This run uses the ASAP7 PDK with modified .lib files. The gates' delay, capacitance and power values were changed, so the results differ from those of the original ASAP7. The other PDK files (.lef, .gds, wire RC) are unchanged.

### src/rtl/intra_pkg.sv
// Shared definitions for the intra-prediction reference buffer.
//   - FSM state encoding for the neighbour-fill controller
//   - mid-grey pad value and slot-counter width helpers
package intra_pkg;

    localparam logic [2:0] ST_IDLE    = 3'd0;
    localparam logic [2:0] ST_LD_TOP  = 3'd1;
    localparam logic [2:0] ST_LD_TR   = 3'd2;
    localparam logic [2:0] ST_LD_LEFT = 3'd3;
    localparam logic [2:0] ST_PAD     = 3'd4;
    localparam logic [2:0] ST_DONE    = 3'd5;

    // Value used for unavailable neighbours: half of full scale.
    function automatic int mid_grey(input int pix_w);
        return 1 << (pix_w - 1);
    endfunction

    // Slot counter must index the larger of the half top row and the left column.
    function automatic int cnt_width(input int n_half, input int n_left);
        int m;
        m = (n_half > n_left) ? n_half : n_left;
        return (m > 1) ? $clog2(m) : 1;
    endfunction

endpackage

### src/rtl/intra_ref_buffer_ref_fill_ctrl.sv
// Fill sequencer for the reference buffer: walks the available neighbour
// groups in stream order, counts pixels within a group and issues the
// single-cycle pad strobes before flagging the set as valid.
// Ports:
//   CLK, RST_n                      clock, async active-low reset
//   start                           begin a new set (only honoured in IDLE/DONE)
//   top_avail, tr_avail, left_avail availability, latched on an honoured start
//   in_valid / in_ready             pixel handshake (in_ready is registered)
//   wr_top, wr_tr, wr_left          write strobe for the group being loaded
//   wr_idx                          slot within that group
//   pad_top, pad_tr, pad_left       pad strobes, asserted in the PAD cycle only
//   ref_valid                       set complete (DONE state)
//
// state      | meaning
// -----------+-----------------------------------------------
// ST_IDLE    | no set loaded since reset
// ST_LD_TOP  | receiving top pixels 0..N_TOP/2-1
// ST_LD_TR   | receiving top-right pixels (top row upper half)
// ST_LD_LEFT | receiving left column pixels
// ST_PAD     | one cycle: fill unavailable slots
// ST_DONE    | reference set stable, ref_valid high
module ref_fill_ctrl
    import intra_pkg::*;
#(
    parameter int N_TOP  = 8,
    parameter int N_LEFT = 4,
    parameter int CNT_W  = 2
) (
    input  logic             CLK,
    input  logic             RST_n,
    input  logic             start,
    input  logic             top_avail,
    input  logic             tr_avail,
    input  logic             left_avail,
    input  logic             in_valid,
    output logic             in_ready,
    output logic             wr_top,
    output logic             wr_tr,
    output logic             wr_left,
    output logic [CNT_W-1:0] wr_idx,
    output logic             pad_top,
    output logic             pad_tr,
    output logic             pad_left,
    output logic             ref_valid
);

    localparam logic [CNT_W-1:0] LAST_HALF = CNT_W'(N_TOP / 2 - 1);
    localparam logic [CNT_W-1:0] LAST_LEFT = CNT_W'(N_LEFT - 1);

    logic [2:0]       state;
    logic [2:0]       nxt;
    logic [CNT_W-1:0] cnt;
    logic             top_l;
    logic             tr_l;
    logic             left_l;
    logic             launch;
    logic             fire;
    logic             last;

    assign launch = start && (state == ST_IDLE || state == ST_DONE);
    assign fire   = in_valid && in_ready;
    assign last   = (state == ST_LD_LEFT) ? (cnt == LAST_LEFT) : (cnt == LAST_HALF);

    always_comb begin
        nxt = state;
        case (state)
            ST_IDLE, ST_DONE: begin
                if (start) begin
                    if (top_avail)       nxt = ST_LD_TOP;
                    else if (left_avail) nxt = ST_LD_LEFT;
                    else                 nxt = ST_PAD;
                end
            end
            ST_LD_TOP: begin
                if (fire && last) begin
                    if (tr_l)        nxt = ST_LD_TR;
                    else if (left_l) nxt = ST_LD_LEFT;
                    else             nxt = ST_PAD;
                end
            end
            ST_LD_TR: begin
                if (fire && last) nxt = left_l ? ST_LD_LEFT : ST_PAD;
            end
            ST_LD_LEFT: begin
                if (fire && last) nxt = ST_PAD;
            end
            ST_PAD:  nxt = ST_DONE;
            default: nxt = ST_IDLE;
        endcase
    end

    always_ff @(posedge CLK or negedge RST_n) begin
        if (!RST_n) begin
            state     <= ST_IDLE;
            cnt       <= '0;
            top_l     <= 1'b0;
            tr_l      <= 1'b0;
            left_l    <= 1'b0;
            in_ready  <= 1'b0;
            ref_valid <= 1'b0;
        end else begin
            state     <= nxt;
            // Registered from the next state so the port is a clean flop output.
            in_ready  <= (nxt == ST_LD_TOP) || (nxt == ST_LD_TR) || (nxt == ST_LD_LEFT);
            ref_valid <= (nxt == ST_DONE);
            if (launch) begin
                top_l  <= top_avail;
                tr_l   <= top_avail && tr_avail;
                left_l <= left_avail;
                cnt    <= '0;
            end else if (fire) begin
                cnt <= last ? '0 : cnt + 1'b1;
            end
        end
    end

    assign wr_top   = fire && (state == ST_LD_TOP);
    assign wr_tr    = fire && (state == ST_LD_TR);
    assign wr_left  = fire && (state == ST_LD_LEFT);
    assign wr_idx   = cnt;
    assign pad_top  = (state == ST_PAD) && !top_l;
    assign pad_tr   = (state == ST_PAD) && top_l && !tr_l;
    assign pad_left = (state == ST_PAD) && !left_l;

endmodule

### src/rtl/intra_ref_buffer.sv
// Neighbour-reference buffer for intra prediction. Pixels for the top,
// top-right and left neighbours stream in over a valid/ready port, land in
// registers, and unavailable groups are padded before ref_valid is raised.
// Ports:
//   CLK, RST_n                      clock, async active-low reset
//   start                           begin loading a new reference set
//   top_avail, tr_avail, left_avail neighbour availability (sampled on start)
//   in_valid, in_ready, in_data     pixel stream handshake and data
//   ref_top                         top row, pixel i at [i*PIX_W +: PIX_W]
//   ref_left                        left column, pixel j at [j*PIX_W +: PIX_W]
//   ref_valid                       reference set complete and stable
module intra_ref_buffer
    import intra_pkg::*;
#(
    parameter int PIX_W  = 8,
    parameter int N_TOP  = 8,
    parameter int N_LEFT = 4
) (
    input  logic                    CLK,
    input  logic                    RST_n,
    input  logic                    start,
    input  logic                    top_avail,
    input  logic                    tr_avail,
    input  logic                    left_avail,
    input  logic                    in_valid,
    output logic                    in_ready,
    input  logic [PIX_W-1:0]        in_data,
    output logic [N_TOP*PIX_W-1:0]  ref_top,
    output logic [N_LEFT*PIX_W-1:0] ref_left,
    output logic                    ref_valid
);

    localparam int               HALF  = N_TOP / 2;
    localparam int               CNT_W = cnt_width(N_TOP / 2, N_LEFT);
    localparam logic [PIX_W-1:0] GREY  = PIX_W'(mid_grey(PIX_W));

    logic             wr_top;
    logic             wr_tr;
    logic             wr_left;
    logic [CNT_W-1:0] wr_idx;
    logic             pad_top;
    logic             pad_tr;
    logic             pad_left;

    ref_fill_ctrl #(
        .N_TOP  (N_TOP),
        .N_LEFT (N_LEFT),
        .CNT_W  (CNT_W)
    ) u_ctrl (
        .CLK        (CLK),
        .RST_n      (RST_n),
        .start      (start),
        .top_avail  (top_avail),
        .tr_avail   (tr_avail),
        .left_avail (left_avail),
        .in_valid   (in_valid),
        .in_ready   (in_ready),
        .wr_top     (wr_top),
        .wr_tr      (wr_tr),
        .wr_left    (wr_left),
        .wr_idx     (wr_idx),
        .pad_top    (pad_top),
        .pad_tr     (pad_tr),
        .pad_left   (pad_left),
        .ref_valid  (ref_valid)
    );

    // Writes and pads never coincide: pads only fire in the PAD cycle,
    // when in_ready is low.
    always_ff @(posedge CLK or negedge RST_n) begin
        if (!RST_n) begin
            ref_top  <= '0;
            ref_left <= '0;
        end else begin
            if (wr_top)  ref_top[int'(wr_idx) * PIX_W +: PIX_W]          <= in_data;
            if (wr_tr)   ref_top[(HALF + int'(wr_idx)) * PIX_W +: PIX_W] <= in_data;
            if (wr_left) ref_left[int'(wr_idx) * PIX_W +: PIX_W]         <= in_data;
            if (pad_top) begin
                for (int i = 0; i < N_TOP; i++) ref_top[i * PIX_W +: PIX_W] <= GREY;
            end
            // Missing top-right repeats the last real top pixel.
            if (pad_tr) begin
                for (int i = HALF; i < N_TOP; i++)
                    ref_top[i * PIX_W +: PIX_W] <= ref_top[(HALF - 1) * PIX_W +: PIX_W];
            end
            if (pad_left) begin
                for (int j = 0; j < N_LEFT; j++) ref_left[j * PIX_W +: PIX_W] <= GREY;
            end
        end
    end

endmodule

### config.mk
export PLATFORM = asap7
export DESIGN_NAME = intra_ref_buffer
export DESIGN_NICKNAME = d
export VERILOG_FILES = /design/src/rtl/intra_pkg.sv /design/src/rtl/intra_ref_buffer_ref_fill_ctrl.sv /design/src/rtl/intra_ref_buffer.sv
export SDC_FILE = /design/constraint.sdc
export NUM_CORES = 1
export LEC_CHECK = 0
export BC_NLDM_LIB_FILES = /design/modified/asap7sc7p5t_AO_RVT_FF_nldm_211120.lib /design/modified/asap7sc7p5t_INVBUF_RVT_FF_nldm_220122.lib /design/modified/asap7sc7p5t_OA_RVT_FF_nldm_211120.lib /design/modified/asap7sc7p5t_SIMPLE_RVT_FF_nldm_211120.lib /design/modified/asap7sc7p5t_SEQ_RVT_FF_nldm_220123.lib
export BUFFER_PORTS_ARGS = -buffer_cell BUFx2_ASAP7_75t_R
export CAP_MARGIN = 40
export CORE_UTILIZATION = 62
export CORNER = BC
export DETAILED_ROUTE_END_ITERATION = 6
export PLACE_DENSITY = 0.88
export SLEW_MARGIN = 20
export SYNTH_ARGS = -nofsm -noshare
export SYNTH_HDL_FRONTEND = slang
export SYNTH_HIERARCHICAL = 1
export SYNTH_MINIMUM_KEEP_SIZE = 0
export SYNTH_SLANG_ARGS = --single-unit
### constraint.sdc
# times in ps, capacitances in fF
create_clock -name CLK -period 320 [get_ports CLK]
set_input_delay 96 -clock CLK [delete_from_list [all_inputs] [get_ports CLK]]
set_output_delay 96 -clock CLK [all_outputs]
set_load 3 [all_outputs]
### asap7_excerpts/config.mk
# Excerpt of asap7/config.mk
# The design's config.mk overrides what is set with ?=.
export DONT_USE_CELLS          = *x1p*_ASAP7* *xp*_ASAP7*
export DONT_USE_CELLS          += SDF* ICG*
export MIN_ROUTING_LAYER       ?= M2
export MIN_CLK_ROUTING_LAYER   ?= M4
export MAX_ROUTING_LAYER       ?= M7
### asap7_excerpts/tech.lef
# Excerpt of asap7/lef/asap7_tech_1x_201209.lef
LAYER M2
  TYPE ROUTING ;
  DIRECTION HORIZONTAL ;
  WIDTH 0.018 ;
  PITCH 0.045 0.036 ;
END M2
LAYER M3
  TYPE ROUTING ;
  DIRECTION VERTICAL ;
  PITCH 0.036 ;
  WIDTH 0.018 ;
END M3
LAYER M4
  TYPE ROUTING ;
  DIRECTION HORIZONTAL ;
  PITCH 0.048 ;
  WIDTH 0.024 ;
END M4
LAYER M5
  TYPE ROUTING ;
  DIRECTION VERTICAL ;
  PITCH 0.048 ;
  WIDTH 0.024 ;
END M5
LAYER M6
  TYPE ROUTING ;
  DIRECTION HORIZONTAL ;
  PITCH 0.064 ;
  WIDTH 0.032 ;
END M6
LAYER M7
  TYPE ROUTING ;
  DIRECTION VERTICAL ;
  PITCH 0.064 ;
  WIDTH 0.032 ;
  TYPE ROUTING ;
  DIRECTION VERTICAL ;
END M7
# Excerpt of asap7/lef/asap7sc7p5t_28_R_1x_220121a.lef
SITE asap7sc7p5t
  CLASS CORE ;
  SIZE 0.054 BY 0.270 ;
END asap7sc7p5t
### asap7_excerpts/setRC.tcl
# Excerpt of asap7/setRC.tcl
# kohm/um and fF/um, for estimates until the routed wires are extracted.
set_layer_rc -layer M2 -resistance 4.62311E-02 -capacitance 1.84542E-01
set_layer_rc -layer M3 -resistance 3.63251E-02 -capacitance 1.53955E-01
set_layer_rc -layer M4 -resistance 2.03083E-02 -capacitance 1.89434E-01
set_layer_rc -layer M5 -resistance 1.93005E-02 -capacitance 1.71593E-01
set_layer_rc -layer M6 -resistance 1.18619E-02 -capacitance 1.76146E-01
set_layer_rc -layer M7 -resistance 1.25311E-02 -capacitance 1.47030E-01
set_wire_rc -signal -resistance 3.23151E-02 -capacitance 1.73323E-01
set_wire_rc -clock -resistance 5.13971E-02 -capacitance 1.44549E-01
### asap7_excerpts/modified/cells.lib
/* modified .lib (not the original values) */
/* Excerpt of the modified library that the flow read. Cells: for some kinds of gate, the type with
   the most total area after synthesis (run 1). It also covers part of the worst setup path after
   synthesis (run 1). Some of that path's arcs have their delay table, with only the index points
   near the path's slews and loads. Further tables are examples, with their first few index points
   only. Units and nominal conditions, the same in each file, are given once. Other cells,
   attributes and tables are omitted. */
/* /design/modified/asap7sc7p5t_AO_RVT_FF_nldm_211120.lib (modified) */
library (asap7sc7p5t_AO_RVT_FF_nldm_211120) {
  delay_model : table_lookup;
  capacitive_load_unit (1,ff);
  leakage_power_unit : "1pW";
  time_unit : "1ps";
  voltage_unit : "1V";
  input_threshold_pct_fall : 50;
  input_threshold_pct_rise : 50;
  nom_voltage : 0.77;
  output_threshold_pct_fall : 50;
  output_threshold_pct_rise : 50;
  slew_lower_threshold_pct_fall : 10;
  slew_lower_threshold_pct_rise : 10;
  slew_upper_threshold_pct_fall : 90;
  slew_upper_threshold_pct_rise : 90;
  lu_table_template (delay_template_7x7_x1) {
    variable_1 : input_net_transition;
    variable_2 : total_output_net_capacitance;
  }
  power_lut_template (power_template_7x7_x1) {
    variable_1 : input_transition_time;
    variable_2 : total_output_net_capacitance;
  }
  cell (AOI211x1_ASAP7_75t_R) {
    area : 0.17496;
    leakage_power () {
      value : 54.8422;
    }
    pin (Y) {
      direction : output;
      function : "(!A1 * !B * !C) + (!A2 * !B * !C)";
      max_capacitance : 46.08;
      timing () {
        related_pin : "A2";
        timing_sense : negative_unate;
        timing_type : combinational;
        cell_rise (delay_template_7x7_x1) {
          index_1 ("10, 20, 40");
          index_2 ("0.72, 1.44");
          values ( \
            "7.48094, 9.53575", \
            "8.4389, 10.6983", \
            "9.73512, 12.2723" \
          );
        }
      }
      internal_power () {
        related_pin : "C";
        when : "(!A1 * !A2 * !B)";
        rise_power (power_template_7x7_x1) {
          index_1 ("5, 10");
          index_2 ("0.72, 1.44, 2.88");
          values ( \
            "0.285523, 0.290501, 0.294986", \
            "0.279154, 0.282535, 0.287157" \
          );
        }
      }
    }
    pin (A1) {
      direction : input;
      capacitance : 1.17219;
    }
    pin (A2) {
      direction : input;
      capacitance : 1.27616;
    }
    pin (B) {
      direction : input;
      capacitance : 1.24809;
    }
    pin (C) {
      direction : input;
      capacitance : 1.35639;
    }
  }
}
/* /design/modified/asap7sc7p5t_INVBUF_RVT_FF_nldm_220122.lib (modified) */
library (asap7sc7p5t_INVBUF_RVT_FF_nldm_211120) {
  lu_table_template (delay_template_7x7_x1) {
    variable_1 : input_net_transition;
    variable_2 : total_output_net_capacitance;
  }
  power_lut_template (power_template_7x7_x1) {
    variable_1 : input_transition_time;
    variable_2 : total_output_net_capacitance;
  }
  cell (BUFx2_ASAP7_75t_R) {
    area : 0.0729;
    leakage_power () {
      value : 110.463;
    }
    pin (Y) {
      direction : output;
      function : "A";
      max_capacitance : 92.16;
    }
    pin (A) {
      direction : input;
      capacitance : 0.565501;
    }
  }
  cell (BUFx3_ASAP7_75t_R) {
    area : 0.08748;
    pin (Y) {
      direction : output;
      function : "A";
      max_capacitance : 92.16;
      timing () {
        related_pin : "A";
        timing_sense : positive_unate;
        timing_type : combinational;
        cell_fall (delay_template_7x7_x1) {
          index_1 ("5, 10");
          index_2 ("5.76, 11.52");
          values ( \
            "15.347, 19.8088", \
            "16.8427, 21.3063" \
          );
        }
      }
    }
    pin (A) {
      direction : input;
      capacitance : 0.679643;
    }
  }
  cell (BUFx4f_ASAP7_75t_R) {
    area : 0.11664;
    pin (Y) {
      direction : output;
      function : "A";
      max_capacitance : 184.32;
      timing () {
        related_pin : "A";
        timing_sense : positive_unate;
        timing_type : combinational;
        cell_rise (delay_template_7x7_x1) {
          index_1 ("10, 20, 40");
          index_2 ("2.88, 5.76, 11.52");
          values ( \
            "12.9045, 15.039, 18.8655", \
            "15.3576, 17.498, 21.3076", \
            "18.6355, 20.8459, 24.74" \
          );
        }
      }
    }
    pin (A) {
      direction : input;
      capacitance : 1.06815;
    }
  }
  cell (INVx1_ASAP7_75t_R) {
    area : 0.04374;
    leakage_power () {
      value : 20.222;
    }
    pin (Y) {
      direction : output;
      function : "!A";
      max_capacitance : 46.08;
      timing () {
        related_pin : "A";
        timing_sense : negative_unate;
        timing_type : combinational;
        cell_fall (delay_template_7x7_x1) {
          index_1 ("5, 10, 20, 40");
          index_2 ("0.72, 1.44, 2.88");
          values ( \
            "3.70791, 5.03924, 7.68619", \
            "4.66924, 6.27, 8.98206", \
            "5.87871, 8.02656, 11.3435", \
            "7.38731, 10.2832, 14.7685" \
          );
        }
      }
      internal_power () {
        related_pin : "A";
        rise_power (power_template_7x7_x1) {
          index_1 ("5, 10");
          index_2 ("0.72, 1.44, 2.88");
          values ( \
            "0.162359, 0.167214, 0.171199", \
            "0.156323, 0.159246, 0.162204" \
          );
        }
      }
    }
    pin (A) {
      direction : input;
      capacitance : 0.69739;
    }
  }
}
/* /design/modified/asap7sc7p5t_OA_RVT_FF_nldm_211120.lib (modified) */
library (asap7sc7p5t_OA_RVT_FF_nldm_211120) {
  lu_table_template (delay_template_7x7_x1) {
    variable_1 : input_net_transition;
    variable_2 : total_output_net_capacitance;
  }
  cell (OA211x2_ASAP7_75t_R) {
    area : 0.11664;
    leakage_power () {
      value : 75.8103;
    }
    pin (Y) {
      direction : output;
      function : "(A1 * B * C) + (A2 * B * C)";
      max_capacitance : 92.16;
      timing () {
        related_pin : "A1";
        timing_sense : positive_unate;
        timing_type : combinational;
        cell_rise (delay_template_7x7_x1) {
          index_1 ("5, 10");
          index_2 ("1.44, 2.88");
          values ( \
            "16.8423, 19.3518", \
            "18.0775, 20.5037" \
          );
        }
      }
    }
    pin (A1) {
      direction : input;
      capacitance : 0.557401;
    }
    pin (A2) {
      direction : input;
      capacitance : 0.587532;
    }
    pin (B) {
      direction : input;
      capacitance : 0.450128;
    }
    pin (C) {
      direction : input;
      capacitance : 0.460679;
    }
  }
}
/* /design/modified/asap7sc7p5t_SIMPLE_RVT_FF_nldm_211120.lib (modified) */
library (asap7sc7p5t_SIMPLE_RVT_FF_nldm_250407) {
  lu_table_template (delay_template_7x7) {
    variable_1 : input_net_transition;
    variable_2 : total_output_net_capacitance;
  }
  cell (AND2x2_ASAP7_75t_R) {
    area : 0.08748;
    pin (Y) {
      direction : output;
      function : "(A * B)";
      max_capacitance : 92.16;
      timing () {
        related_pin : "B";
        timing_sense : positive_unate;
        timing_type : combinational;
        cell_rise (delay_template_7x7) {
          index_1 ("5, 10, 20");
          index_2 ("1.44, 2.88, 5.76");
          values ( \
            "10.1868, 11.9448, 14.9675", \
            "11.2052, 12.9555, 15.9876", \
            "13.0718, 14.8212, 17.8676" \
          );
        }
      }
    }
    pin (A) {
      direction : input;
      capacitance : 0.701253;
    }
    pin (B) {
      direction : input;
      capacitance : 0.715494;
    }
  }
  cell (AND3x1_ASAP7_75t_R) {
    area : 0.08748;
    pin (Y) {
      direction : output;
      function : "(A * B * C)";
      max_capacitance : 46.08;
      timing () {
        related_pin : "C";
        timing_sense : positive_unate;
        timing_type : combinational;
        cell_rise (delay_template_7x7) {
          index_1 ("5, 10");
          index_2 ("1.44, 2.88, 5.76");
          values ( \
            "13.8176, 16.934, 22.5335", \
            "14.283, 17.4012, 22.9953" \
          );
        }
      }
    }
    pin (A) {
      direction : input;
      capacitance : 0.810119;
    }
    pin (B) {
      direction : input;
      capacitance : 0.759434;
    }
    pin (C) {
      direction : input;
      capacitance : 0.800317;
    }
  }
  cell (AND4x1_ASAP7_75t_R) {
    area : 0.10206;
    cell_leakage_power : 65.1084;
    leakage_power () {
      value : 65.1084;
    }
    pin (Y) {
      direction : output;
      function : "(A * B * C * D)";
      max_capacitance : 46.08;
    }
    pin (A) {
      direction : input;
      capacitance : 0.815412;
    }
    pin (B) {
      direction : input;
      capacitance : 0.761185;
    }
    pin (C) {
      direction : input;
      capacitance : 0.759018;
    }
    pin (D) {
      direction : input;
      capacitance : 0.781269;
    }
  }
  cell (NAND2x1_ASAP7_75t_R) {
    area : 0.08748;
    cell_leakage_power : 47.4648;
    leakage_power () {
      value : 47.4648;
    }
    pin (Y) {
      direction : output;
      function : "(!A) + (!B)";
      max_capacitance : 46.08;
      timing () {
        related_pin : "A";
        timing_sense : negative_unate;
        timing_type : combinational;
        cell_rise (delay_template_7x7) {
          index_1 ("5, 10");
          index_2 ("0.72, 1.44");
          values ( \
            "6.7468, 8.48876", \
            "8.17276, 9.92513" \
          );
        }
      }
    }
    pin (A) {
      direction : input;
      capacitance : 0.960292;
    }
    pin (B) {
      direction : input;
      capacitance : 0.961689;
    }
  }
  cell (NOR2x1_ASAP7_75t_R) {
    area : 0.08748;
    cell_leakage_power : 48.6253;
    leakage_power () {
      value : 48.6253;
    }
    pin (Y) {
      direction : output;
      function : "(!A * !B)";
      max_capacitance : 46.08;
      timing () {
        related_pin : "A";
        timing_sense : negative_unate;
        timing_type : combinational;
        cell_rise (delay_template_7x7) {
          index_1 ("5, 10");
          index_2 ("0.72, 1.44");
          values ( \
            "6.24663, 7.9858", \
            "7.36866, 9.16334" \
          );
        }
      }
    }
    pin (A) {
      direction : input;
      capacitance : 1.3618;
    }
    pin (B) {
      direction : input;
      capacitance : 1.38024;
    }
  }
  cell (OR3x1_ASAP7_75t_R) {
    area : 0.08748;
    cell_leakage_power : 57.5173;
    leakage_power () {
      value : 57.5173;
    }
    pin (Y) {
      direction : output;
      function : "(A) + (B) + (C)";
      max_capacitance : 46.08;
      timing () {
        related_pin : "C";
        timing_sense : positive_unate;
        timing_type : combinational;
        cell_fall (delay_template_7x7) {
          index_1 ("5, 10, 20, 40");
          index_2 ("0.72, 1.44");
          values ( \
            "19.5506, 22.092", \
            "20.4262, 22.9666", \
            "22.1118, 24.6406", \
            "24.6374, 27.2497" \
          );
        }
      }
    }
    pin (A) {
      direction : input;
      capacitance : 0.725601;
    }
    pin (B) {
      direction : input;
      capacitance : 0.680638;
    }
    pin (C) {
      direction : input;
      capacitance : 0.717357;
    }
  }
  cell (TIEHIx1_ASAP7_75t_R) {
    area : 0.04374;
    cell_leakage_power : 0.631338;
    leakage_power () {
      value : 0.631338;
    }
    pin (H) {
      direction : output;
      function : "1";
    }
  }
}
/* /design/modified/asap7sc7p5t_SEQ_RVT_FF_nldm_220123.lib (modified) */
library (asap7sc7p5t_SEQ_RVT_FF_nldm_220123) {
  lu_table_template (delay_template_7x7) {
    variable_1 : input_net_transition;
    variable_2 : total_output_net_capacitance;
  }
  power_lut_template (passive_power_template_7x1) {
    variable_1 : input_transition_time;
  }
  cell (DFFASRHQNx1_ASAP7_75t_R) {
    area : 0.37908;
    leakage_power () {
      value : 163.977;
    }
    pin (QN) {
      direction : output;
      function : "IQN";
      max_capacitance : 46.08;
      timing () {
        related_pin : "CLK";
        timing_sense : non_unate;
        timing_type : rising_edge;
        cell_rise (delay_template_7x7) {
          index_1 ("5, 10, 20");
          index_2 ("0.72, 1.44");
          values ( \
            "21.7969, 23.8807", \
            "22.6908, 24.7806", \
            "24.2884, 26.3784" \
          );
        }
      }
    }
    pin (CLK) {
      direction : input;
      capacitance : 0.457868;
      internal_power () {
        when : "(!D * !RESETN * !SETN * !QN)";
        rise_power (passive_power_template_7x1) {
          index_1 ("5, 10");
          values ( \
            "0.37464, 0.369219" \
          );
        }
      }
    }
    pin (D) {
      direction : input;
      capacitance : 0.56732;
    }
    pin (RESETN) {
      direction : input;
      capacitance : 0.730647;
    }
    pin (SETN) {
      direction : input;
      capacitance : 1.05966;
    }
    ff (IQN,IQNN) {
      clear : "!SETN";
      clocked_on : "CLK";
      next_state : "!D";
      preset : "!RESETN";
    }
  }
}
# results with the modified .lib
Use of the excerpt's cells after synthesis (run 1) --
Cells by type:
- DFFASRHQNx1 | count 106, area 40.182 um^2
- INVx1 | count 120, area 5.249 um^2
- AOI211x1 | count 28, area 4.899 um^2
- AND4x1 | count 35, area 3.572 um^2
- NAND2x1 | count 35, area 3.062 um^2
- OA211x2 | count 22, area 2.566 um^2
- AND2x2 | count 23, area 2.012 um^2
- BUFx2 | count 26, area 1.895 um^2
- BUFx3 | count 13, area 1.137 um^2
- OR3x1 | count 12, area 1.050 um^2
- AND3x1 | count 10, area 0.875 um^2
- BUFx4f | count 6, area 0.700 um^2
- NOR2x1 | count 4, area 0.350 um^2
- TIEHIx1 | count 2, area 0.087 um^2
- other types (25) | count 133, area 16.140 um^2
- all cells | count 575, area 83.777 um^2

Cell delays on the worst setup path before layout (run 1) --
No wires, ideal clock.
Launch: kind input port to flip-flop, input arrival 96.0 ps
Arcs:
- AND2x2 | arc B -> Y, edges rise -> rise, slew at the input 0.0 ps, fanout 3, load 2.32 fF, arc delay 10.2 ps, output arrival 106.2 ps
- AND3x1 | arc C -> Y, edges rise -> rise, slew at the input 7.9 ps, fanout 2, load 3.40 fF, arc delay 18.2 ps, output arrival 124.5 ps
- BUFx4f | arc A -> Y, edges rise -> rise, slew at the input 17.1 ps, fanout 10, load 8.19 fF, arc delay 18.4 ps, output arrival 142.8 ps
- INVx1 | arc A -> Y, edges rise -> fall, slew at the input 14.4 ps, fanout 4, load 2.83 fF, arc delay 9.9 ps, output arrival 152.8 ps
- OR3x1 | arc C -> Y, edges fall -> fall, slew at the input 13.3 ps, fanout 1, load 0.68 fF, arc delay 20.8 ps, output arrival 173.6 ps
- BUFx3 | arc A -> Y, edges fall -> fall, slew at the input 8.3 ps, fanout 7, load 8.93 fF, arc delay 18.8 ps, output arrival 192.4 ps
- AOI211x1 | arc A2 -> Y, edges fall -> rise, slew at the input 16.6 ps, fanout 1, load 0.57 fF, arc delay 7.6 ps, output arrival 200.0 ps
End of the path: arrival time 200.0 ps, data required time 311.0 ps, setup slack 111.0 ps

# results with the modified .lib
==> results of run 1 <==
kinds of logic after synthesis:
| kind of cell | Yosys count |
|---|---|
| buffers and inverters | 178 |
| AO/OA/AOI/OAI | 129 |
| AND/OR/NAND/NOR | 160 |
| flip-flops | 106 |
| other | 2 |
worst max path at each step:
stage,depth (start not counted),endpoint,start
after floorplan,7,ref_top[12],in_valid
after global placement,6,ref_left[20],in_valid
after detailed placement,6,ref_left[22],in_valid
after CTS,4,ref_left[4],u_ctrl/wr_idx[1]
after global routing,4,ref_left[4],u_ctrl/wr_idx[1]
final,4,ref_left[4],u_ctrl/wr_idx[1]
cells in the mapped netlist (8+ instances only):
master / n / area share
OR3x1: 12 / 0.013
AND2x2: 23 / 0.024
BUFx3: 13 / 0.014
BUFx2: 26 / 0.023
AOI211x1: 28 / 0.058
INVx1: 120 / 0.063
DFFASRHQNx1: 106 / 0.48
AO221x1: 14 / 0.024
OR4x1: 9 / 0.011
AO21x1: 24 / 0.025
OA211x2: 22 / 0.031
AO22x1: 10 / 0.016
AND5x1: 16 / 0.022
AND4x1: 35 / 0.043
AO32x1: 13 / 0.018
BUFx6f: 8 / 0.014
AND3x1: 10 / 0.010
NAND2x1: 35 / 0.037
per-layer routing:
layer / vias up / track usage / wire length [um] / share of wire
M3: 570 / 0.252 / 936 / 0.51
M2: 3400 / 0.277 / 553 / 0.30
M1: 2233 / - / - / -
M7: - / 0 / 0 / 0
M4: 88 / 0.0304 / 260 / 0.14
M6: 0 / 0 / 0 / 0
M5: 0 / 0.0450 / 81 / 0.044
power breakdown:
group / switching, mW / internal (mW)
combinational: 0.842 / 0.510
sequential: 0.173 / 0.963
clock: 0.146 / 0.103
total: 1.16 / 1.58
critical path, cell delays in order, from the launching register on:
cell and delay, ps:
DFFASRHQNx1 30, INVx1 48, NOR2x1 78, NAND2x2 30
OA211x2 22
registers in the layout (all words and copies together), names as in the netlist:
name and count:
u_ctrl/top_l 1, u_ctrl/left_l 1, u_ctrl/tr_l 1, u_ctrl/ref_valid 1
u_ctrl/wr_idx 2, ref_top 64, u_ctrl/in_ready 1, u_ctrl/state 3
ref_left 32
through the flow:
step,setup slack [ps],utilization
global placement,77.9,0.725
CTS,101,0.739
finish,97.9,0.739
global route,89.0,0.739
detailed placement,75.1,0.725
floorplan,111,-
layout make-up:
class / instances / area, um^2
fill: 641 / 34.2
multi-input combinational: 289 / 33.0
sequential: 106 / 40.2
tap: 84 / 2.45
clock inverter: 1 / 0.0729
timing repair buffer: 122 / 9.10
tie: 106 / 4.64
clock buffer: 14 / 1.79
inverter: 125 / 5.57
==> run summary, run 1 <==
Pre-antenna DRT Iters: 4
Clock Skews: 3.16 ps
Final setup viols: 0
Worst-Margin Slew: 135 ps
power after layout: 2.74 mW
HP Class: reg -> reg
Setup CP Type: reg -> reg
Num Clock Sinks: 106
nets: 774
share of layout cells above drive strength 1: 0.271
vias in the first global route: 5613
CTS hold repair buffers: 0
flops & latches, synth: 106
worst reg-to-reg setup slack: 98 ps
Peak VDD IR: 0.00916 V
quantity of I/O buffers inserted on ports: 112
vias: 6291
dpl cell area: 95.0 um^2
final instance count without filler cells: 847
CTS clk-pin slew, worst paths: 19 ps
setup TNS: 0 ps
die area: 186 um^2
Syn Inst Count: 575
CTS Root Buffer Type: BUFx4
routed length per placed instance: 2.16 um
top_reg_cell synth: DFFASRHQNx1
Final Max Slew Viols: 0
Ys Warns: 33
Fin Hold WS: 25.6 ps
most frequent cells in the layout: INVx1, BUFx2, DFFASRHQNx1, TIEHIx1
adder-cell area share of the yosys netlist: 0
# IOs: 113
Core ar.: 131 um^2
Compound-Gate Fraction of Synth Area: 0.205
first-pass GRT wire length: 2.87 mm
worst hold stages: 1
hold_sp: ref_top[7]
CP Data Required Time: 356 ps
CTS tree: done
CTS H-tree depth: 3
hold worst-path end: ref_top[7]
placed cell count: 832
initial core utilization: 0.639
outcome: finished clean
Max-Cap Viols: 0
Die H: 13.6 um
Seq/Total Area, Yosys: 0.480
CTS max path bufs: 2
Routed WL: 1.83 mm
Detail Placement HPWL: 1.32 mm
nature of the critical path endpoint: flop
final hold vios: 0
area growth from synthesis to layout: 15.6%
commonest non-fill, non-tap cell in the layout: INVx1
synthesized area: 83.8 um^2
vias per std cell: 7.43
crit start category: flop
minimum clock period: 222 ps
Setup Buffers After CTS: 0
final worst-path cycle share: 0.694
R2R Path Start: u_ctrl/wr_idx[1]
Num CTS Buffers: 9
GRT overflow: 0
largest family of logic cells by synthesized area: compound AO/OA/AOI/OAI gates
ant diodes: 0
crit-path max FO: 22
Routed Antenna Nets: 0
final instance area: 96.8 um^2
cts repair resizes: 0
slew margin rel.: 0.578
FF-to-FF path depth: 4
fmax: 4500 MHz
simple-gate portion of the synthesized area: 0.190
Total GRT Usage: 0.123
crit path DAT: 258 ps
PD cells: 28300 nW/um^2
Post-Syn Area per Cell: 0.146 um^2
Synth cell types: 39
XOR/XNOR share of the synthesized area: 0
initial drt markers: 212
Chip Width: 13.6 um
Pleak: 41.0 nW
largest net degree at the start of global routing: 49
worst r2r dst: ref_left[4]
RePlAce Congestion: 0.554
DRC: 0
# rows: 42
latest clock arrival within the worst-skew pair: 45 ps
RSZ-0062 raised after global routing: no
async set or reset register ratio after synthesis: 1.00
Note: power is estimated with default switching activity, not from simulation.
==> run 2: changes to the inputs <==
CORE_UTILIZATION = 57   (was 62)
PLACE_DENSITY = 0.82   (was 0.88)
clock period = 210 ps   (was 320 ps; I/O delays follow)
# results with the modified .lib
==> run 2 against run 1 <==
  * Sequential share of layout area fell by 0.28 points
  * Design area rose by 0.68%
  * Die area rose by 7.5%
  * Count of clock-buffer cells in the layout did not move
  * Non-clock buffer count rose by 5
  * Routed wire length rose by 1.1%
  * Critical path depth rose by 3
  * Via count rose by 0.65%
  * Critical endpoint is now ref_top[50]
==> run summary, run 2 (synthesis gave the netlist of run 1 again) <==
latest clock arrival within the worst-skew pair: 45 ps (about the same)
vias in the first global route: 5806 (+3.4%)
ant diodes: 0 (unchanged)
first-pass GRT wire length: 2.88 mm (+0.21%)
Final Max Slew Viols: 0 (unchanged)
Core ar.: 144 um^2 (+9.7%)
final worst-path cycle share: 0.937 (+0.243)
GRT overflow: 0 (unchanged)
Regs by FF count: ref_top (64), ref_left (32), u_ctrl/state (3)
slew margin rel.: 0.738 (+0.160)
CTS tree: done
PD cells: 42700 nW/um^2 (+51%)
routed length per placed instance: 2.16 um (about the same)
vias: 6332 (+0.65%)
Setup Buffers After CTS: 0 (unchanged)
Routed Antenna Nets: 0 (unchanged)
most frequent cells in the layout: INVx1, BUFx2, DFFASRHQNx1, TIEHIx1
CTS clk-pin slew, worst paths: 19 ps (about the same)
Pleak: 41.8 nW (+1.9%)
Die H: 14.1 um (+3.7%)
CTS H-tree depth: 3 (unchanged)
die area: 199 um^2 (+7.5%)
setup TNS: 0 ps (unchanged)
RePlAce Congestion: 0.570 (+2.9%)
# rows: 44 (+4.8%)
commonest non-fill, non-tap cell in the layout: INVx1
crit-path max FO: 43 (+95%)
vias per std cell: 7.39 (-0.52%)
Peak VDD IR: 0.0130 V (+42%)
# IOs: 113 (unchanged)
Num Clock Sinks: 106 (unchanged)
area growth from synthesis to layout: 16.4%
RSZ-0062 raised after global routing: no
Total GRT Usage: 0.114 (-0.00922)
minimum clock period: 197 ps (-25.3 ps)
Final setup viols: 0 (unchanged)
Fin Hold WS: 20.8 ps (-4.78 ps)
initial drt markers: 233 (+9.9%)
DRC: 0 (unchanged)
Num CTS Buffers: 9 (unchanged)
Pre-antenna DRT Iters: 6 (+2)
final hold vios: 0 (unchanged)
CTS hold repair buffers: 0 (unchanged)
Worst-Margin Slew: 83.8 ps (-51.1 ps)
Clock Skews: 3.43 ps (+0.269 ps)
Routed WL: 1.85 mm (+1.1%)
fmax: 5080 MHz (+13%)
crit path DAT: 239 ps (-19 ps)
initial core utilization: 0.583 (-0.0563)
CTS Root Buffer Type: BUFx4
largest net degree at the start of global routing: 47 (-4.1%)
cts repair resizes: 0 (unchanged)
nets: 779 (+0.65%)
quantity of I/O buffers inserted on ports: 112 (unchanged)
Detail Placement HPWL: 1.33 mm (+1.2%)
Largest register FFs: 64 (unchanged)
Biggest register: ref_top
crit start category: flop
share of layout cells above drive strength 1: 0.277 (+0.00569)
Chip Width: 14.1 um (+3.7%)
outcome: finished clean
Setup CP Type: reg -> reg
HP Class: in -> async
CP Data Required Time: 252 ps (-104 ps)
nature of the critical path endpoint: flop
CTS max path bufs: 2 (unchanged)
Max-Cap Viols: 0 (unchanged)
## run 2: cell types whose count changed in the layout (fill, tap and decap cells not counted)
cell    previous run  this run
BUFx2            112       115
BUFx6f             1         7
BUFx8              5         2
BUFx3              9         8
INVx2              3         4
## run 2: final timing paths
| path | from | end | slack [ps] | cells past startpoint |
|---|---|---|---|---|
| setup / recovery | u_ctrl/state[2] | ref_top[50] | 13 | 7 |
| hold / removal | RST_n | u_ctrl/tr_l | 21 | 1 |
| setup reg to reg | u_ctrl/state[2] | ref_top[50] | 13 | 7 |
| hold reg to reg | ref_top[7] | ref_top[7] | 25 | 1 |
| max in group asynchronous | RST_n | ref_left[16] | 141 | 2 |
| min in group CLK | ref_top[7] | ref_top[7] | 25 | 1 |
## run 2: final cells by class
class | count | area, um^2
clock buffer | 14 | 1.49
inverter | 125 | 5.57
clock inverter | 2 | 0.131
tie | 106 | 4.64
fill | 710 | 46.2
multi-input combinational | 289 | 33.0
timing repair buffer | 127 | 9.89
tap | 88 | 2.57
sequential | 106 | 40.2
## run 2: critical path, cell delays in order, from the launching register on
cell,delay (ps)
DFFASRHQNx1,39
INVx1,14
AND2x2,15
AND3x1,25
NOR2x1,25
BUFx6f,26
AND5x1,21
AO221x1,15
## run 2: where the power goes
part / internal, mW / switching, mW / total [mW]
Combinational: 0.793 / 1.30 / 2.09
Sequential: 1.47 / 0.261 / 1.73
Clock: 0.125 / 0.227 / 0.352
Total: 2.38 / 1.78 / 4.17
## run 2: metal layers
metal  routed length (um)  global-route usage  up-vias  part of all wire
M6                      0                   0        0                 0
M3                    907               0.225      637              0.49
M5                     82              0.0410        0             0.044
M7                      0                   0        -                 0
M1                      -                   -     2244                 -
M2                    578               0.264     3364              0.31
M4                    284              0.0312       87              0.15
## run 2: through the flow
| step | worst slack, ps | cell area [um^2] | power [mW] | util | instances |
|---|---|---|---|---|---|
| after global placement | 17.6 | 95.9 | 3.80 | 0.667 | 841 |
| after detailed placement | 15.7 | 95.9 | 3.83 | 0.667 | 841 |
| after floorplan | 34.0 | 88.3 | 3.39 | - | 679 |
| after global routing | 7.59 | 97.5 | 4.30 | 0.678 | 857 |
| after CTS | 19.2 | 97.5 | 4.17 | 0.678 | 857 |
| final | 13.2 | 97.5 | 4.17 | 0.678 | 857 |
==> run 3: changes to the inputs <==
CORE_ASPECT_RATIO = 1.5   (was not set)
# results with the modified .lib
==> run 3 against run 2 <==
  * Routed wire length rose by 0.86%
  * Clock power rose by 8.0%
  * Utilization rose by 0.86 points
  * Total power rose by 0.72%
  * Worst hold slack improved by 4.7 ps
  * Global-route usage rose by 0.23 points
  * Via count fell by 0.54%
  * Sequential cell count did not move
  * Critical path type unchanged
  * Largest cell class unchanged
==> run summary, run 3 (synthesis gave the netlist of run 1 again) <==
quantity of I/O buffers inserted on ports: 112 (unchanged)
Crit path buffers/inverters: 2 (unchanged)
internal power: 2.40 mW (+0.48%)
top cell family by delay on the critical path: simple AND/OR/NAND/NOR gates
CP Depth: 7 (unchanged)
Clock Skews: 3.28 ps (-0.146 ps)
initial core utilization: 0.585 (+0.00166)
worst hold stages: 1
Chip Width: 11.9 um (-16%)
Max-Cap Viols: 0 (unchanged)
commonest non-fill, non-tap cell in the layout: INVx1
Gate power share: 0.499 (-0.002)
Final Max Slew Viols: 0 (unchanged)
Detail Placement HPWL: 1.38 mm (+3.6%)
nature of the critical path endpoint: flop
placed cell count: 864 (+2.7%)
Worst path slowest cell: DFFASRHQNx1
crit start category: flop
Worst-Margin Slew: 73.6 ps (-10.3 ps)
RePlAce Congestion: 0.601 (+5.4%)
M4 WL: 233 um (-18%)
final instance count without filler cells: 880 (+2.7%)
CP Data Required Time: 247 ps (-6 ps)
largest net degree at the start of global routing: 48 (+2.1%)
vias: 6298 (-0.54%)
Num Clock Sinks: 106 (unchanged)
switching share of power: 0.429 (+0.00135)
CTS max path bufs: 2 (unchanged)
Num CTS Buffers: 9 (unchanged)
Pre-antenna DRT Iters: 4 (-2)
Setup Buffers After CTS: 0 (unchanged)
crit path DAT: 218 ps (-21 ps)
CTS hold repair buffers: 0 (unchanged)
clock group share of total power: 0.091 (+0.006)
CTS tree: done
Setup CP Type: reg -> reg
vias in the first global route: 5846 (+0.69%)
PD cells: 42600 nW/um^2 (-0.26%)
CP cell instances: INVx1 > AND2x2 > AND3x1 > NOR2x1 > BUFx6f > NAND2x1 > OA211x2
minimum clock period: 181 ps (-15.6 ps)
Peak VDD IR: 0.0128 V (-1.7%)
Total GRT Usage: 0.116 (+0.00233)
CTS H-tree depth: 3 (unchanged)
Routed Antenna Nets: 0 (unchanged)
final hold vios: 0 (unchanged)
Largest register FFs: 64 (unchanged)
CTS clk-pin slew, worst paths: 21 ps (+2 ps)
RSZ-0062 raised after global routing: no
nets: 782 (+0.39%)
CTS Root Buffer Type: BUFx4
crit-path max FO: 47 (+9.3%)
die area: 200 um^2 (+0.49%)
Routed WL: 1.87 mm (+0.86%)
sequential power share: 0.411 (-0.003)
area growth from synthesis to layout: 17.5%
setup TNS: 0 ps (unchanged)
HP Class: reg -> reg
# IOs: 113 (unchanged)
slowest cell delay on critical path: 39 ps (about the same)
final worst-path cycle share: 0.863 (-0.0741)
Core ar.: 143 um^2 (-0.28%)
share of layout cells above drive strength 1: 0.280 (+0.00281)
routed length per placed instance: 2.12 um (-1.8%)
first-pass GRT wire length: 2.97 mm (+3.4%)
most frequent cells in the layout: INVx1, BUFx2, DFFASRHQNx1, TIEHIx1
latest clock arrival within the worst-skew pair: 46 ps (about the same)
Final setup viols: 0 (unchanged)
fmax: 5520 MHz (+8.6%)
DRC: 0 (unchanged)
slew margin rel.: 0.770 (+0.0321)
ant diodes: 0 (unchanged)
DR WL M3: 1.02 mm (+12%)
outcome: finished clean
WL M2: 534 um (-7.6%)
Die H: 16.8 um (+19%)
initial drt markers: 316 (+36%)
Regs by FF count: ref_top (64), ref_left (32), u_ctrl/state (3)
FF-to-FF path depth: 7 (unchanged)
GRT overflow: 0 (unchanged)
Biggest register: ref_top
vias per std cell: 7.16 (-3.1%)
Psw: 1.80 mW (+1.0%)
Pleak: 42.1 nW (+0.79%)
# rows: 54 (+23%)
cts repair resizes: 0 (unchanged)
==> run 3: worst register-to-register path, delay by kind of cell, from the launching register on <==
| family | cells | stage delay (ps) |
|---|---|---|
| compound gates | 1 | 18 |
| buf+inv | 2 | 38 |
| simple gates | 4 | 78 |
| flops | 1 | 39 |
==> run 3: through the flow <==
stage	area (um^2)	utilization	power (mW)	worst slack, ps	hold slack (ps)
after global routing	98.5	0.687	4.33	25.1	26.9
final	98.5	0.687	4.20	28.8	25.5
after detailed placement	96.7	0.675	3.84	18.7	25.4
after global placement	96.7	0.675	3.80	20.0	25.1
after CTS	98.5	0.687	4.20	33.8	25.5
after floorplan	88.3	-	3.39	34.0	23.9
==> run 3: final cells by class <==
class                           count  area [um^2]
Tap cell                          108         3.15
Fill cell                         753         44.8
Clock inverter                      5        0.379
Timing Repair Buffer              130         10.1
Sequential cell                   106         40.2
Inverter                          125         5.57
Multi-Input combinational cell    289         33.0
Clock buffer                       11         1.41
Tie cell                          106         4.64
==> run 3: final timing paths <==
kind | startpoint | end | slack, ps
min reg2reg | ref_top[7] | ref_top[7] | 26
max reg2reg | u_ctrl/state[2] | ref_top[39] | 29
max in group asynchronous | RST_n | ref_top[60] | 128
max | u_ctrl/state[2] | ref_top[39] | 29
min in group asynchronous | RST_n | u_ctrl/ref_valid | 31
min | ref_top[7] | ref_top[7] | 26
==> run 3: per-layer routing <==
layer,global-route usage,share of wire
M5,0.0397,0.045
M3,0.246,0.54
M4,0.0290,0.12
M6,0,0
M2,0.253,0.29
M7,0,0
==> run 3: power by group through the flow <==
stage	logic, mW	registers [mW]	clock network, mW
6_report	2.09	1.72	0.380
4_1_cts	2.10	1.72	0.380
5_1_grt	2.18	1.74	0.400
3_3_place_gp	2.06	1.74	0
2_1_floorplan	1.70	1.69	0
3_5_place_dp	2.09	1.75	0
